<file path="config.mk">
export PLATFORM = asap7
export DESIGN_NAME = mmu_bus_flat
export DESIGN_NICKNAME = d
export VERILOG_FILES = /design/src/rtl/mmu_bus_if.sv /design/src/rtl/mmu_bus.sv /design/src/flat_wrapper.sv
export SDC_FILE = /design/constraint.sdc
export NUM_CORES = 1
export LEC_CHECK = 0
export BUFFER_PORTS_ARGS = -buffer_cell BUFx2_ASAP7_75t_R
export CAP_MARGIN = 20
export CORE_MARGIN = 2
export CORE_UTILIZATION = 54
export CORNER = TC
export CTS_BUF_LIST = BUFx8_ASAP7_75t_R
export DETAILED_ROUTE_END_ITERATION = 6
export GPL_TIMING_DRIVEN = 1
export PLACE_DENSITY_LB_ADDON = 0.2
export SYNTH_ARGS = -nofsm -noshare
export SYNTH_HDL_FRONTEND = slang
export SYNTH_SLANG_ARGS = --single-unit
</file>
<file path="constraint.sdc">
# times in ps, capacitances in fF
create_clock -name CLK -period 590 [get_ports CLK]
set_clock_uncertainty 5 [all_clocks]
set_input_delay 29.5 -clock CLK [delete_from_list [all_inputs] [get_ports CLK]]
set_output_delay 29.5 -clock CLK [all_outputs]
set_load 2 [all_outputs]
</file>
<file path="src/rtl/mmu_bus_if.sv">
// mmu_bus_if: bus bundle between the CPU/device side and the mmu_bus sequencer.
//
// Parameters:
//   NUM_DEV  number of device windows
//   SEL_LSB  width of the device-local address
//
// Signals:
//   REQ, WR, ADDR, IN      CPU request (command, direction, byte address, write data)
//   OUT, ACK, FAULT        CPU response (read data, completion pulse, rejection flag)
//   DEV_ADDR, DEV_IN       latched device-local address and write data
//   DEV_OUT                read data from every device, device d at [32d+31:32d]
//   DEV_N_WE, DEV_N_OE     per-device active-low write/read strobes
//
// Handshake: REQ is sampled only while the sequencer is ready (ACK high or idle).
// ACK is a one-cycle pulse; FAULT qualifies it. A REQ while busy is dropped.
//
// Modports:
//   slave  - the sequencer's view
//   master - the environment's view (CPU plus devices)
interface mmu_bus_if #(
    parameter int NUM_DEV = 2,
    parameter int SEL_LSB = 16
);
    logic                    REQ;
    logic                    WR;
    logic [31:0]             ADDR;
    logic [31:0]             IN;
    logic [31:0]             OUT;
    logic                    ACK;
    logic                    FAULT;
    logic [SEL_LSB-1:0]      DEV_ADDR;
    logic [31:0]             DEV_IN;
    logic [NUM_DEV*32-1:0]   DEV_OUT;
    logic [NUM_DEV-1:0]      DEV_N_WE;
    logic [NUM_DEV-1:0]      DEV_N_OE;

    modport slave (
        input  REQ, WR, ADDR, IN, DEV_OUT,
        output OUT, ACK, FAULT, DEV_ADDR, DEV_IN, DEV_N_WE, DEV_N_OE
    );

    modport master (
        output REQ, WR, ADDR, IN, DEV_OUT,
        input  OUT, ACK, FAULT, DEV_ADDR, DEV_IN, DEV_N_WE, DEV_N_OE
    );
endinterface

</file>
<file path="src/rtl/mmu_bus.sv">
// mmu_bus: registered sequencer that decodes a 32-bit CPU address into one of
// NUM_DEV device windows and runs a strobe/ACK transaction with a per-device
// wait-state count. Unaligned or unmapped addresses complete with FAULT.
//
// Ports:
//   CLK        clock, rising edge
//   N_RST      asynchronous active-low reset
//   bus        mmu_bus_if.slave (CPU request/response and device strobes)
//   DBG_STATE  current FSM state (0 IDLE, 1 ACCESS, 2 DONE, 3 FAULT)
module mmu_bus #(
    parameter int                   NUM_DEV     = 2,
    parameter int                   SEL_LSB     = 16,
    parameter logic [4*NUM_DEV-1:0] WAIT_CYCLES = 8'h10
) (
    input  logic        CLK,
    input  logic        N_RST,
    mmu_bus_if.slave    bus,
    output logic [1:0]  DBG_STATE
);
    localparam int SEL_W = (NUM_DEV > 1) ? $clog2(NUM_DEV) : 1;
    localparam int TOP   = SEL_LSB + SEL_W;
    // Address bits above the device index must be zero for a mapped access.
    localparam logic [31:0] HI_MASK = (TOP >= 32) ? 32'h0 : ~((32'h1 << TOP) - 32'h1);

    typedef enum logic [1:0] {
        S_IDLE   = 2'd0,
        S_ACCESS = 2'd1,
        S_DONE   = 2'd2,
        S_FAULT  = 2'd3
    } state_t;

    state_t             state_q, state_d;
    logic               load;
    logic [SEL_W-1:0]   req_idx;
    logic               req_hit;
    logic               req_bad;
    logic [3:0]         req_wait;
    logic [SEL_W-1:0]   sel_q;
    logic [3:0]         cnt_q;
    logic               wr_q;
    logic [31:0]        out_q;
    logic [SEL_LSB-1:0] dev_addr_q;
    logic [31:0]        dev_in_q;
    logic [31:0]        rd_data;
    logic [NUM_DEV-1:0] n_we;
    logic [NUM_DEV-1:0] n_oe;

    assign req_idx = bus.ADDR[SEL_LSB +: SEL_W];

    // Decode the incoming request: window hit and its wait count.
    always_comb begin
        req_hit  = 1'b0;
        req_wait = 4'd0;
        for (int d = 0; d < NUM_DEV; d++) begin
            if (req_idx == SEL_W'(d)) begin
                req_hit  = 1'b1;
                req_wait = WAIT_CYCLES[4*d +: 4];
            end
        end
        req_bad = (bus.ADDR[1:0] != 2'b00) || !req_hit || ((bus.ADDR & HI_MASK) != 32'h0);
    end

    // Read data of the latched device.
    always_comb begin
        rd_data = 32'h0;
        for (int d = 0; d < NUM_DEV; d++) begin
            if (sel_q == SEL_W'(d)) rd_data = bus.DEV_OUT[32*d +: 32];
        end
    end

    // Next-state logic. Ready states accept REQ; ACCESS ignores it.
    always_comb begin
        state_d = state_q;
        load    = 1'b0;
        case (state_q)
            S_ACCESS: begin
                if (cnt_q == 4'd0) state_d = S_DONE;
            end
            default: begin
                if (bus.REQ) begin
                    load    = 1'b1;
                    state_d = req_bad ? S_FAULT : S_ACCESS;
                end else begin
                    state_d = S_IDLE;
                end
            end
        endcase
    end

    always_ff @(posedge CLK or negedge N_RST) begin
        if (!N_RST) state_q <= S_IDLE;
        else        state_q <= state_d;
    end

    always_ff @(posedge CLK or negedge N_RST) begin
        if (!N_RST) begin
            sel_q      <= '0;
            cnt_q      <= 4'd0;
            wr_q       <= 1'b0;
            out_q      <= 32'h0;
            dev_addr_q <= '0;
            dev_in_q   <= 32'h0;
        end else begin
            if (load) begin
                sel_q      <= req_idx;
                cnt_q      <= req_bad ? 4'd0 : req_wait;
                wr_q       <= bus.WR;
                dev_addr_q <= bus.ADDR[SEL_LSB-1:0];
                dev_in_q   <= bus.IN;
            end else if (state_q == S_ACCESS && cnt_q != 4'd0) begin
                cnt_q <= cnt_q - 4'd1;
            end
            // Capture read data on the edge that leaves ACCESS.
            if (state_q == S_ACCESS && cnt_q == 4'd0 && !wr_q) out_q <= rd_data;
        end
    end

    // Strobes derive from the registered state so an asynchronous reset
    // releases them immediately.
    always_comb begin
        n_we = '1;
        n_oe = '1;
        for (int d = 0; d < NUM_DEV; d++) begin
            if (state_q == S_ACCESS && sel_q == SEL_W'(d)) begin
                if (wr_q) n_we[d] = 1'b0;
                else      n_oe[d] = 1'b0;
            end
        end
    end

    assign bus.DEV_N_WE = n_we;
    assign bus.DEV_N_OE = n_oe;
    assign bus.OUT      = out_q;
    assign bus.DEV_ADDR = dev_addr_q;
    assign bus.DEV_IN   = dev_in_q;
    assign bus.ACK      = (state_q == S_DONE) || (state_q == S_FAULT);
    assign bus.FAULT    = (state_q == S_FAULT);
    assign DBG_STATE    = state_q;
endmodule

</file>
<file path="src/flat_wrapper.sv">
// flat-port wrapper written by rule: the top's interface ports become plain ports
module mmu_bus_flat 
#(
    parameter int                   NUM_DEV     = 2,
    parameter int                   SEL_LSB     = 16,
    parameter logic [4*NUM_DEV-1:0] WAIT_CYCLES = 8'h10
)
  (CLK, N_RST, DBG_STATE, bus_REQ, bus_WR, bus_ADDR, bus_IN, bus_DEV_OUT, bus_OUT, bus_ACK, bus_FAULT, bus_DEV_ADDR, bus_DEV_IN, bus_DEV_N_WE, bus_DEV_N_OE);
  mmu_bus_if #(.NUM_DEV(NUM_DEV), .SEL_LSB(SEL_LSB)) bus_i ();
  input  logic CLK;
  input  logic N_RST;
  output logic [1:0] DBG_STATE;
  input wire logic [$bits(bus_i.REQ)-1:0] bus_REQ;
  input wire logic [$bits(bus_i.WR)-1:0] bus_WR;
  input wire logic [$bits(bus_i.ADDR)-1:0] bus_ADDR;
  input wire logic [$bits(bus_i.IN)-1:0] bus_IN;
  input wire logic [$bits(bus_i.DEV_OUT)-1:0] bus_DEV_OUT;
  output wire logic [$bits(bus_i.OUT)-1:0] bus_OUT;
  output wire logic [$bits(bus_i.ACK)-1:0] bus_ACK;
  output wire logic [$bits(bus_i.FAULT)-1:0] bus_FAULT;
  output wire logic [$bits(bus_i.DEV_ADDR)-1:0] bus_DEV_ADDR;
  output wire logic [$bits(bus_i.DEV_IN)-1:0] bus_DEV_IN;
  output wire logic [$bits(bus_i.DEV_N_WE)-1:0] bus_DEV_N_WE;
  output wire logic [$bits(bus_i.DEV_N_OE)-1:0] bus_DEV_N_OE;
  assign bus_i.REQ = bus_REQ;
  assign bus_i.WR = bus_WR;
  assign bus_i.ADDR = bus_ADDR;
  assign bus_i.IN = bus_IN;
  assign bus_i.DEV_OUT = bus_DEV_OUT;
  assign bus_OUT = bus_i.OUT;
  assign bus_ACK = bus_i.ACK;
  assign bus_FAULT = bus_i.FAULT;
  assign bus_DEV_ADDR = bus_i.DEV_ADDR;
  assign bus_DEV_IN = bus_i.DEV_IN;
  assign bus_DEV_N_WE = bus_i.DEV_N_WE;
  assign bus_DEV_N_OE = bus_i.DEV_N_OE;
  mmu_bus #(.NUM_DEV(NUM_DEV), .SEL_LSB(SEL_LSB), .WAIT_CYCLES(WAIT_CYCLES)) u_core (.CLK(CLK), .N_RST(N_RST), .bus(bus_i), .DBG_STATE(DBG_STATE));
endmodule
</file>
==> results of run 1 <==
==> cells by family after synthesis <==
kind of cell,share of synthesized area (%)
AOI/OAI and AO/OA,18.29
xor gates and xnor gates,0.4973
buffers and inverters,10.31
DFF,51.72
other,0.06781
and+or+nand+nor,19.12
==> final cells by class <==
cell class / count / area (sq um) / area share (%)
clock inverters: 7 / 0.8748 / 1.005
well taps: 78 / 2.274 / 2.614
flip-flops and latches: 88 / 33.36 / 38.33
tie cells: 88 / 3.849 / 4.423
multi-input cells: 259 / 24.45 / 28.10
repair buffers: 228 / 16.68 / 19.17
inverters: 89 / 3.966 / 4.557
clock buffers: 9 / 1.575 / 1.809
==> routing by layer <==
layer	GRT usage, %	vias to the layer above	part of all wire [%]
M1	-	1937	-
M2	17.57	2563	32
M3	16.22	411	43
M4	6.676	123	17
M5	3.963	0	7.6
M6	0	0	0
M7	0	-	0
==> metrics by stage <==
step | power (mW) | hold WS, ps | instances | setup slack [ps]
finish | 0.5295 | 5.076 | 846 | 210.5
global route | 0.5479 | 2.531 | 846 | 192.8
CTS | 0.5319 | 1.919 | 845 | 205.1
detailed placement | 0.4068 | 50.14 | 825 | 254.2
global placement | 0.4045 | 49.45 | 825 | 261.2
floorplan | 0.3432 | 3.337 | 549 | 347.1
==> sequential cells by signal (all words and copies together) (netlist names) <==
name / cells
u_core.bus.DEV_IN: 32
u_core.wr_q: 1
u_core.bus.DEV_ADDR: 16
u_core.sel_q: 1
u_core.cnt_q: 4
u_core.bus.OUT: 32
u_core.DBG_STATE: 2
==> placed cells by master, fill, tap and decap left out, types with 2 or more instances in the layout <==
cell and instances:
AND2x2 38, AO21x1 34, BUFx2 224, BUFx3 4
BUFx8 9, DFFASRHQNx1 88, INVx1 87, INVx2 2
INVx5 2, INVx6 2, NAND2x1 37, OA21x2 82
OR2x2 46, OR3x1 5, OR4x1 5, OR5x1 3
TIEHIx1 88
==> timing repair <==
| item | 4_1_cts | 5_1_grt |
|---|---|---|
| hold buffers | 4 | 1 |
| endpoints found under the hold margin | 4 | 1 |
| resized for setup | 0 | 0 |
==> worst max-delay path: stages, from the launching register on <==
cell and delay (ps):
DFFASRHQNx1 55, BUFx3 41, INVx1 101, OR3x1 57, BUFx2 24
==> final timing paths <==
check / startpoint / endpoint / slack [ps] / cells after the start
max: u_core.sel_q$_DFFE_PN0P_ / bus_DEV_N_WE[0] / 211 / 4
min: bus_ADDR[10] / u_core.bus.DEV_ADDR[10]$_DFFE_PN0P_ / 5 / 3
max reg2reg: u_core.DBG_STATE[1]$_DFFE_PN0P_ / u_core.bus.DEV_ADDR[5]$_DFFE_PN0P_ / 247 / 5
min reg2reg: u_core.bus.OUT[11]$_DFFE_PN0P_ / u_core.bus.OUT[11]$_DFFE_PN0P_ / 65 / 2
max in group asynchronous: N_RST / u_core.bus.OUT[9]$_DFFE_PN0P_ / 415 / 3
min in group asynchronous: N_RST / u_core.bus.DEV_IN[24]$_DFFE_PN0P_ / 9 / 2
==> power groups by stage <==
| stage | Combinational, mW | Clock [mW] | Sequential, mW |
|---|---|---|---|
| final | 0.186 | 0.127 | 0.217 |
| after global routing | 0.196 | 0.133 | 0.219 |
| after CTS | 0.187 | 0.127 | 0.217 |
| after detailed placement | 0.186 | 0 | 0.221 |
| after global placement | 0.184 | 0 | 0.220 |
| after floorplan | 0.124 | 0 | 0.219 |
==> reports/summary.log, run 1 <==
qor: outcome.outcome completed
qor: route.drt_first_pass_iters 3
qor: layout.count_of_fill_cells_added_during_filler_insertion 599
qor: layout.post_route_cells_drive_above_1_share 54.30%
qor: global_route.grt_first_pass_wirelength 2587 microns
qor: power_and_ir_drop.combinationalPowerShare 35.0%
qor: sta.upper_clock_frequency_limit 2635 MHz
qor: sta.timing.final.crit_share 64.32%
qor: worst_setup_path.worst_setup_ep_type output port
qor: sta.final-hold-violation-count 0
qor: synth.synth_top_area_cell DFFASRHQNx1
qor: power_and_ir_drop.powerDensity 6084 nW/um^2
qor: power_and_ir_drop.intPower 0.3548 mW
qor: min_path.hold_path.class in -> reg
qor: synth.top_cells_by_instance_count_after_synthesis DFFASRHQNx1, INVx1, OA21x2, OR2x2, AND2x2
qor: global_route.grt_pass1_vias 4922
qor: synth.synth_cells 462
qor: power_and_ir_drop.leakage_power_summed_over_all_cells 60.97 nW
qor: worst_setup_path.timing.critical_path.fanout_max 36
qor: layout.insertedDiodeCount 0
qor: placement.port_buffers 219
qor: power_and_ir_drop.pwr-share-clk 24.0%
qor: power_and_ir_drop.switch_pwr 0.1747 mW
qor: route.vias_per_cell 5.950
qor: placement.detailed_place.area 84.21 sq um
qor: layout.areaGrowthSynthToFinish 34.92%
qor: sta.period_minus_slack 379.5 ps
qor: sta.rsz0062_at_grt no
qor: route.routed_m2_length 536 microns
qor: clocking.clock-root-buffer BUFx8
qor: clocking.clock_path_buffers 2
qor: placement.gp_congestion 0.5556
qor: clocking.tritoncts.num_buffers 9
qor: sta.tightest_slew 227.8 ps
qor: die.core_region_area 114.3 sq um
qor: clocking.sinks_on_the_clock_net 88
qor: clocking.clkTransAtPathRegs 20 ps
qor: die.dieArea 222.9 sq um
qor: die.num_rows 39
qor: worst_setup_path.critPathRequiredTime 556 ps
qor: die.initial_utilization 56.44%
qor: clocking.clkLatencyLatePin 55 ps
qor: layout.finalCoreUtilization 76.14%
qor: sta.slew-limit-headroom 28.82%
qor: clocking.cts.repair_timing.setup_buffer_count 0
qor: synth.yosys_most_used_dff DFFASRHQNx1
qor: placement.dp_hpwl 1346 microns
qor: synth.most_numerous_cell_in_the_yosys_netlist DFFASRHQNx1
qor: route.final_routed_wire_length_divided_by_cell_count 1.961 microns
qor: worst_setup_path.crit_path_start_kind flop
qor: worst_setup_path.critical_path_class reg -> out
qor: global_route.maximum_number_of_pins_on_one_net_before_global_route_repair 65
qor: global_route.grt_util_all_layers 8.934%
qor: route.final_routed_wirelength 1659 microns
qor: clocking.cts_tree done
qor: die.top_level_ports 220
qor: route.dr_wl_m4 277 microns
qor: sta.fin_tns_setup 0 ps
qor: layout.post-route-cell-area 87.03 sq um
qor: sta.finalSetupViolCount 0
qor: route.m3WireLength 718 microns
qor: synth.share_of_the_synthesized_area_in_the_top_cell_type 51.72%
qor: synth.ys_async_sr_fraction 100.0%
qor: synth.yosys-top-cells-area DFFASRHQNx1, OA21x2, OR2x2
qor: worst_setup_path.cp_data_arrival_time 345 ps
qor: synth.synth_seq_cells 88
qor: die.fp.dieW 14.93 microns
qor: route.antenna_violating_nets_post_route 0
qor: layout.design.final.nets 895
qor: power_and_ir_drop.vdd_drop_max 4.291 mV
qor: power_and_ir_drop.power.sequential.fraction 40.9%
qor: job.drv_cap 0
qor: route.route.vias.total 5034
qor: power_and_ir_drop.swShare 32.99%
qor: synth.syn_area 64.50 sq um
qor: global_route.grt-ovfl-total 0
qor: die.die_h 14.93 microns
qor: synth.netlist-cell-type-count 27
qor: sta.timing_max_transition_violations_final 0
qor: synth.synth_sequential_area_ratio 51.72%
qor: route.drc 0
qor: synth.mean_instance_size_in_the_synthesized_netlist 0.1396 sq um
qor: synth.yosys_warn_count 1
qor: route.initialDrtViolationCount 168
qor: clocking.htreeDepth 3
No activity file was read; power rests on OpenSTA's default activity.
==> run 2: changes to the inputs <==
- CORE_UTILIZATION: 54 -> 50
- clock period: 590 -> 365 ps (I/O delays scaled with it)
==> run 2 against run 1 <==
  * Setup slack got worse by 140 ps
  * Critical path depth increased by 1
  * Register-to-register slack got worse by 180 ps
  * Highest routed layer unchanged
==> reports/summary.log, run 2 (synthesis results as in run 1) <==
qor: sta.tightest_slew 185.8 ps
qor: route.routed_m2_length 583 microns
qor: worst_setup_path.crit_path_start_kind flop
qor: sta.period_minus_slack 293.0 ps
qor: worst_setup_path.critical_path_class reg -> reg
qor: layout.areaGrowthSynthToFinish 43.65%
qor: die.top_level_ports 220
qor: clocking.sinks_on_the_clock_net 88
qor: global_route.grt_pass1_vias 5189
qor: die.initial_utilization 51.63%
qor: clocking.clkTransAtPathRegs 18 ps
qor: clocking.cts_tree done
qor: worst_setup_path.critical_path_depth 5
qor: sta.fin_ws 71.98 ps
qor: worst_setup_path.cpPeakStageDelay 85 ps
qor: worst_setup_path.crit_buf_inv 2
qor: min_path.instance_count_along_the_most_critical_hold_path 3
qor: die.core_region_area 124.9 sq um
qor: layout.finalCoreUtilization 74.16%
qor: worst_setup_path.critical-path-top-delay-family simple AND/OR/NAND/NOR gates
qor: power_and_ir_drop.powerDensity 9244 nW/um^2
qor: sta.final-hold-violation-count 0
qor: die.dieArea 235.8 sq um
qor: placement.dp_hpwl 1345 microns
qor: worst_setup_path.cp_data_arrival_time 324 ps
qor: global_route.maximum_number_of_pins_on_one_net_before_global_route_repair 65
qor: layout.insertedDiodeCount 0
qor: min_path.hold_path.class in -> reg
qor: clocking.clkLatencyLatePin 53 ps
qor: placement.port_buffers 219
qor: clocking.clock_path_buffers 2
qor: route.drt_first_pass_iters 4
qor: layout.layout.cells.most_common BUFx2
qor: global_route.grt_first_pass_wirelength 2692 microns
qor: sta.finalSetupViolCount 0
qor: power_and_ir_drop.leakage_power_summed_over_all_cells 66.46 nW
qor: route.antenna_violating_nets_post_route 0
qor: layout.finalNonFillerCells 928
qor: global_route.global_route.usage.m4 4.928%
qor: job.drv_cap 0
qor: global_route.grt-ovfl-total 0
qor: outcome.outcome completed
qor: sta.slew-limit-headroom 41.95%
qor: route.m3WireLength 785 microns
qor: placement.dpl.cell_count 832
qor: global_route.m3_usage 16.93%
qor: global_route.grt_util_all_layers 8.986%
qor: worst_setup_path.crit_slowest_cell DFFASRHQNx1
qor: layout.design.final.nets 973
qor: route.final_routed_wirelength 1794 microns
qor: die.num_rows 41
qor: die.die_h 15.36 microns
qor: route.initialDrtViolationCount 130
qor: clocking.clock-root-buffer BUFx8
qor: layout.count_of_fill_cells_added_during_filler_insertion 640
qor: route.dr_wl_m4 269 microns
qor: worst_setup_path.cp_cell_sequence INVx3 > NAND2x1 > AND2x2 > BUFx6f > OA21x2
qor: sta.upper_clock_frequency_limit 3413 MHz
qor: worst_setup_path.worst_setup_ep_type flop
qor: die.fp.dieW 15.36 microns
qor: route.vias_per_cell 5.927
qor: power_and_ir_drop.vdd_drop_max 6.295 mV
qor: sta.timing.final.crit_share 80.28%
qor: sta.timing_max_transition_violations_final 0
qor: worst_setup_path.timing.critical_path.fanout_max 25
qor: layout.post_route_cells_drive_above_1_share 58.39%
qor: route.route.vias.total 5500
qor: route.drc 0
qor: sta.rsz0062_at_grt no
qor: clocking.htreeDepth 3
qor: global_route.grt_busiest_layer M2
qor: route.final_routed_wire_length_divided_by_cell_count 1.933 microns
qor: placement.post_place_setup_slack 83.66 ps
qor: clocking.post_cts_resized 0
qor: layout.leading_cell_types_in_the_layout_fill_and_taps_excluded BUFx2, INVx1, DFFASRHQNx1, TIEHIx1, OA21x2
qor: global_route.use_m2 18.04%
qor: worst_setup_path.critPathRequiredTime 396 ps
qor: power_and_ir_drop.post-layout-total-power 0.8565 mW
qor: clocking.tritoncts.num_buffers 9
qor: worst_setup_path.worstRegToRegCells 5
qor: placement.gp_congestion 0.5648
qor: sta.fin_tns_setup 0 ps
[run 2: cell count changes in the layout (fill, tap and decap cells not counted), sizes merged]
cell,delta
CKINVDC,-1
INV,+1
BUF,+78
[run 2: where the power goes]
group,leakage [nW],total [mW],internal [mW],switching [mW]
clock network,2.61,0.189,0.0902,0.0989
logic,47.6,0.315,0.170,0.146
registers,16.3,0.352,0.321,0.0313
[run 2: worst paths after layout]
check | from | to | slack (ps)
worst max-delay path | u_core.DBG_STATE[0]$_DFFE_PN0P_ | u_core.bus.DEV_IN[6]$_DFFE_PN0P_ | 72
worst min-delay path | bus_DEV_OUT[46] | u_core.bus.OUT[14]$_DFFE_PN0P_ | 1
min in group asynchronous | N_RST | u_core.bus.DEV_ADDR[0]$_DFFE_PN0P_ | 19
worst min register to register | u_core.bus.OUT[21]$_DFFE_PN0P_ | u_core.bus.OUT[21]$_DFFE_PN0P_ | 65
max in group asynchronous | N_RST | u_core.bus.OUT[24]$_DFFE_PN0P_ | 253
worst max register to register | u_core.DBG_STATE[0]$_DFFE_PN0P_ | u_core.bus.DEV_IN[6]$_DFFE_PN0P_ | 72
[run 2: routing by layer]
metal  vias up  part of all wire (%)
M7           -                     0
M6           0                     0
M5           0                   8.7
M4         125                    15
M3         460                    44
M2        2822                    32
M1        2093                     -
[run 2: stage by stage]
step / instance area, sq um / hold slack, ps
global placement: 84.78 / 37.44
finish: 92.66 / 1.371
global route: 92.66 / 0.1574
detailed placement: 84.78 / 38.91
floorplan: 68.31 / -7.913
CTS: 91.85 / 0.01729
[run 2: worst register-to-register path, stage by stage (launching register included)]
cell         delay [ps]
DFFASRHQNx1          85
INVx3                16
NAND2x1              23
AND2x2               62
BUFx6f               50
OA21x2               35
[run 2: repair_timing]
action / 4_1_cts / 5_1_grt
hold buffers: 69 / 11
endpoints found under the hold margin: 105 / 11
setup buffers: 0 / 0
[run 2: layout make-up]
| cell class | instances | area [sq um] | share of cell area, % |
|---|---|---|---|
| Sequential cell | 88 | 33.36 | 36.00 |
| Multi-Input combinational cell | 259 | 24.45 | 26.39 |
| Timing Repair Buffer | 306 | 22.60 | 24.39 |
| Inverter | 89 | 3.966 | 4.280 |
| Tie cell | 88 | 3.849 | 4.154 |
| Tap cell | 82 | 2.391 | 2.581 |
| Clock buffer | 9 | 1.575 | 1.699 |
| Clock inverter | 7 | 0.4666 | 0.5035 |
==> run 3: changes to the inputs <==
- clock period: 365 -> 270 ps (I/O delays scaled with it)
==> run 3 against run 2 <==
  * Global-route usage rose by 0.25 points
  * Sequential power rose by 35%
  * Clock-buffer cell count is 2 higher
  * Via count up 1.9%
  * Setup slack lost 68 ps
  * Critical path depth did not move
  * Sequential cell count unchanged
  * Cell count increased by 1.8%
  * Fmax grew 10%
  * Largest cell class unchanged
  * Non-clock buffer count is 17 higher
  * First-iteration DRC count decreased by 27%
==> reports/summary.log, run 3 (synthesis results as in run 1) <==
qor: outcome.outcome completed
qor: layout.finalNonFillerCells 945
qor: global_route.grt_util_all_layers 9.239%
qor: global_route.grt-ovfl-total 0
qor: worst_setup_path.crit_buf_inv 2
qor: clocking.tritoncts.num_buffers 9
qor: route.m3WireLength 843 microns
qor: power_and_ir_drop.leakage_power_summed_over_all_cells 69.00 nW
qor: sta.slew-limit-headroom 56.84%
qor: die.fp.dieW 15.36 microns
qor: placement.dpl.cell_count 838
qor: clocking.clkTransAtPathRegs 18 ps
qor: worst_setup_path.critical_path_class reg -> reg
qor: global_route.maximum_number_of_pins_on_one_net_before_global_route_repair 49
qor: layout.register_area 33.36 sq um
qor: min_path.hold_path.class in -> async
qor: clocking.sinks_on_the_clock_net 88
qor: worst_setup_path.critPathRequiredTime 300 ps
qor: placement.dp_hpwl 1369 microns
qor: die.die_h 15.36 microns
qor: sta.finalSetupViolCount 0
qor: layout.layout.cells.most_common BUFx2
qor: sta.fin_tns_setup 0 ps
qor: layout.multi_input_comb_area 24.51 sq um
qor: sta.timing.final.crit_share 98.42%
qor: clocking.cts_tree done
qor: worst_setup_path.timing.critical_path.fanout_max 40
qor: route.antenna_violating_nets_post_route 0
qor: job.drv_cap 0
qor: worst_setup_path.cp_data_arrival_time 296 ps
qor: clocking.clock_path_buffers 2
qor: sta.upper_clock_frequency_limit 3763 MHz
qor: sta.period_minus_slack 265.7 ps
qor: worst_setup_path.cpPeakStageDelay 79 ps
qor: global_route.grt_pass1_vias 5415
qor: layout.insertedDiodeCount 0
qor: layout.leading_cell_types_in_the_layout_fill_and_taps_excluded BUFx2, INVx1, DFFASRHQNx1, TIEHIx1, OA21x2
qor: worst_setup_path.critical-path-top-delay-family flip-flops
qor: worst_setup_path.crit_path_start_kind flop
qor: clocking.htreeDepth 3
qor: route.initialDrtViolationCount 95
qor: die.top_level_ports 220
qor: route.drt_first_pass_iters 3
qor: worst_setup_path.worst_setup_ep_type flop
qor: layout.design.final.nets 990
qor: clocking.clkLatencyLatePin 54 ps
qor: die.core_region_area 124.9 sq um
qor: die.num_rows 41
qor: power_and_ir_drop.vdd_drop_max 9.063 mV
qor: route.route.vias.total 5605
qor: route.dr_wl_m4 286 microns
qor: route.final_routed_wire_length_divided_by_cell_count 1.944 microns
qor: clocking.cts.repair_timing.setup_buffer_count 0
qor: sta.rsz0062_at_grt no
qor: layout.count_of_fill_cells_added_during_filler_insertion 598
qor: layout.post-route-cell-area 94.48 sq um
qor: worst_setup_path.crit_slowest_cell DFFASRHQNx1
qor: layout.post_route_cells_drive_above_1_share 59.33%
qor: placement.gp_congestion 0.5772
qor: placement.detailed_place.area 85.42 sq um
qor: sta.final-hold-violation-count 0
qor: route.final_routed_wirelength 1837 microns
qor: sta.tightest_slew 138.1 ps
qor: sta.timing_max_transition_violations_final 0
qor: die.dieArea 235.8 sq um
qor: die.initial_utilization 51.63%
qor: global_route.grt_first_pass_wirelength 2789 microns
qor: route.routed_m2_length 573 microns
qor: power_and_ir_drop.powerDensity 12600 nW/um^2
qor: layout.areaGrowthSynthToFinish 46.47%
qor: clocking.clock-root-buffer BUFx8
qor: placement.port_buffers 219
qor: worst_setup_path.cp_cell_sequence INVx4 > OR5x1 > BUFx10 > NAND2x1 > OA21x2
qor: route.vias_per_cell 5.931
qor: route.drc 0
run 3: cell types whose count changed in the layout (fill, tap and decap cells not counted), sizes merged:
cell  previous run  this run
INV             96        94
BUF            315       334
run 3: path summary, 6_finish.rpt:
kind / start / endpoint / slack, ps / cells past startpoint
worst min-delay path: N_RST / u_core.bus.DEV_IN[29]$_DFFE_PN0P_ / 6 / 4
max in group asynchronous: N_RST / u_core.bus.DEV_IN[12]$_DFFE_PN0P_ / 199 / 4
min in group CLK: bus_IN[18] / u_core.bus.DEV_IN[18]$_DFFE_PN0P_ / 7 / 4
worst max-delay path: u_core.DBG_STATE[1]$_DFFE_PN0P_ / u_core.bus.OUT[9]$_DFFE_PN0P_ / 4 / 5
worst min register to register: u_core.bus.DEV_ADDR[0]$_DFFE_PN0P_ / u_core.bus.DEV_ADDR[0]$_DFFE_PN0P_ / 65 / 2
worst max register to register: u_core.DBG_STATE[1]$_DFFE_PN0P_ / u_core.bus.OUT[9]$_DFFE_PN0P_ / 4 / 5
run 3: cell type report:
type	count	share of cell area, %
sequential	88	35.31
multi-input combinational	259	25.94
timing repair buffer	323	25.51
inverter	89	4.198
tie	88	4.074
tap	82	2.531
clock buffer	11	2.037
clock inverter	5	0.4012
run 3: worst reg2reg max path, stage by stage, from the launching register on:
cell and delay, ps:
DFFASRHQNx1 79, INVx4 19, OR5x1 52, BUFx10 40, NAND2x1 29, OA21x2 24
run 3: metal layers:
metal  share of wire (%)  GRT usage [%]
M7                     0              0
M2                    31          18.15
M5                   7.3          3.833
M3                    46          18.13
M6                     0              0
M4                    16          5.453
run 3: timing repair:
action | in CTS | in global routing
hold buffers | 91 | 0
resized for setup | 0 | 3
setup endpoints to repair | 0 | 16
hold endpoints to repair | 114 | 0
run 3: report_power, final:
part           internal [mW]  switching, mW  leakage (nW)  total (mW)
Sequential             0.433         0.0422          16.3       0.476
Clock                  0.146          0.135          3.04       0.281
Combinational          0.234          0.200          49.7       0.435
run 3: through the flow:
step | total power [mW] | hold slack, ps | utilization [%] | setup slack (ps)
2_1_floorplan | 0.7498 | -12.66 | - | 27.09
3_3_place_gp | 0.8892 | 23.62 | 68.37 | 15.72
3_5_place_dp | 0.8947 | 25.27 | 68.37 | 8.000
4_1_cts | 1.195 | 6.807 | 75.53 | 6.102
5_1_grt | 1.231 | 4.945 | 75.62 | 0.2355
6_report | 1.191 | 6.372 | 75.62 | 4.264
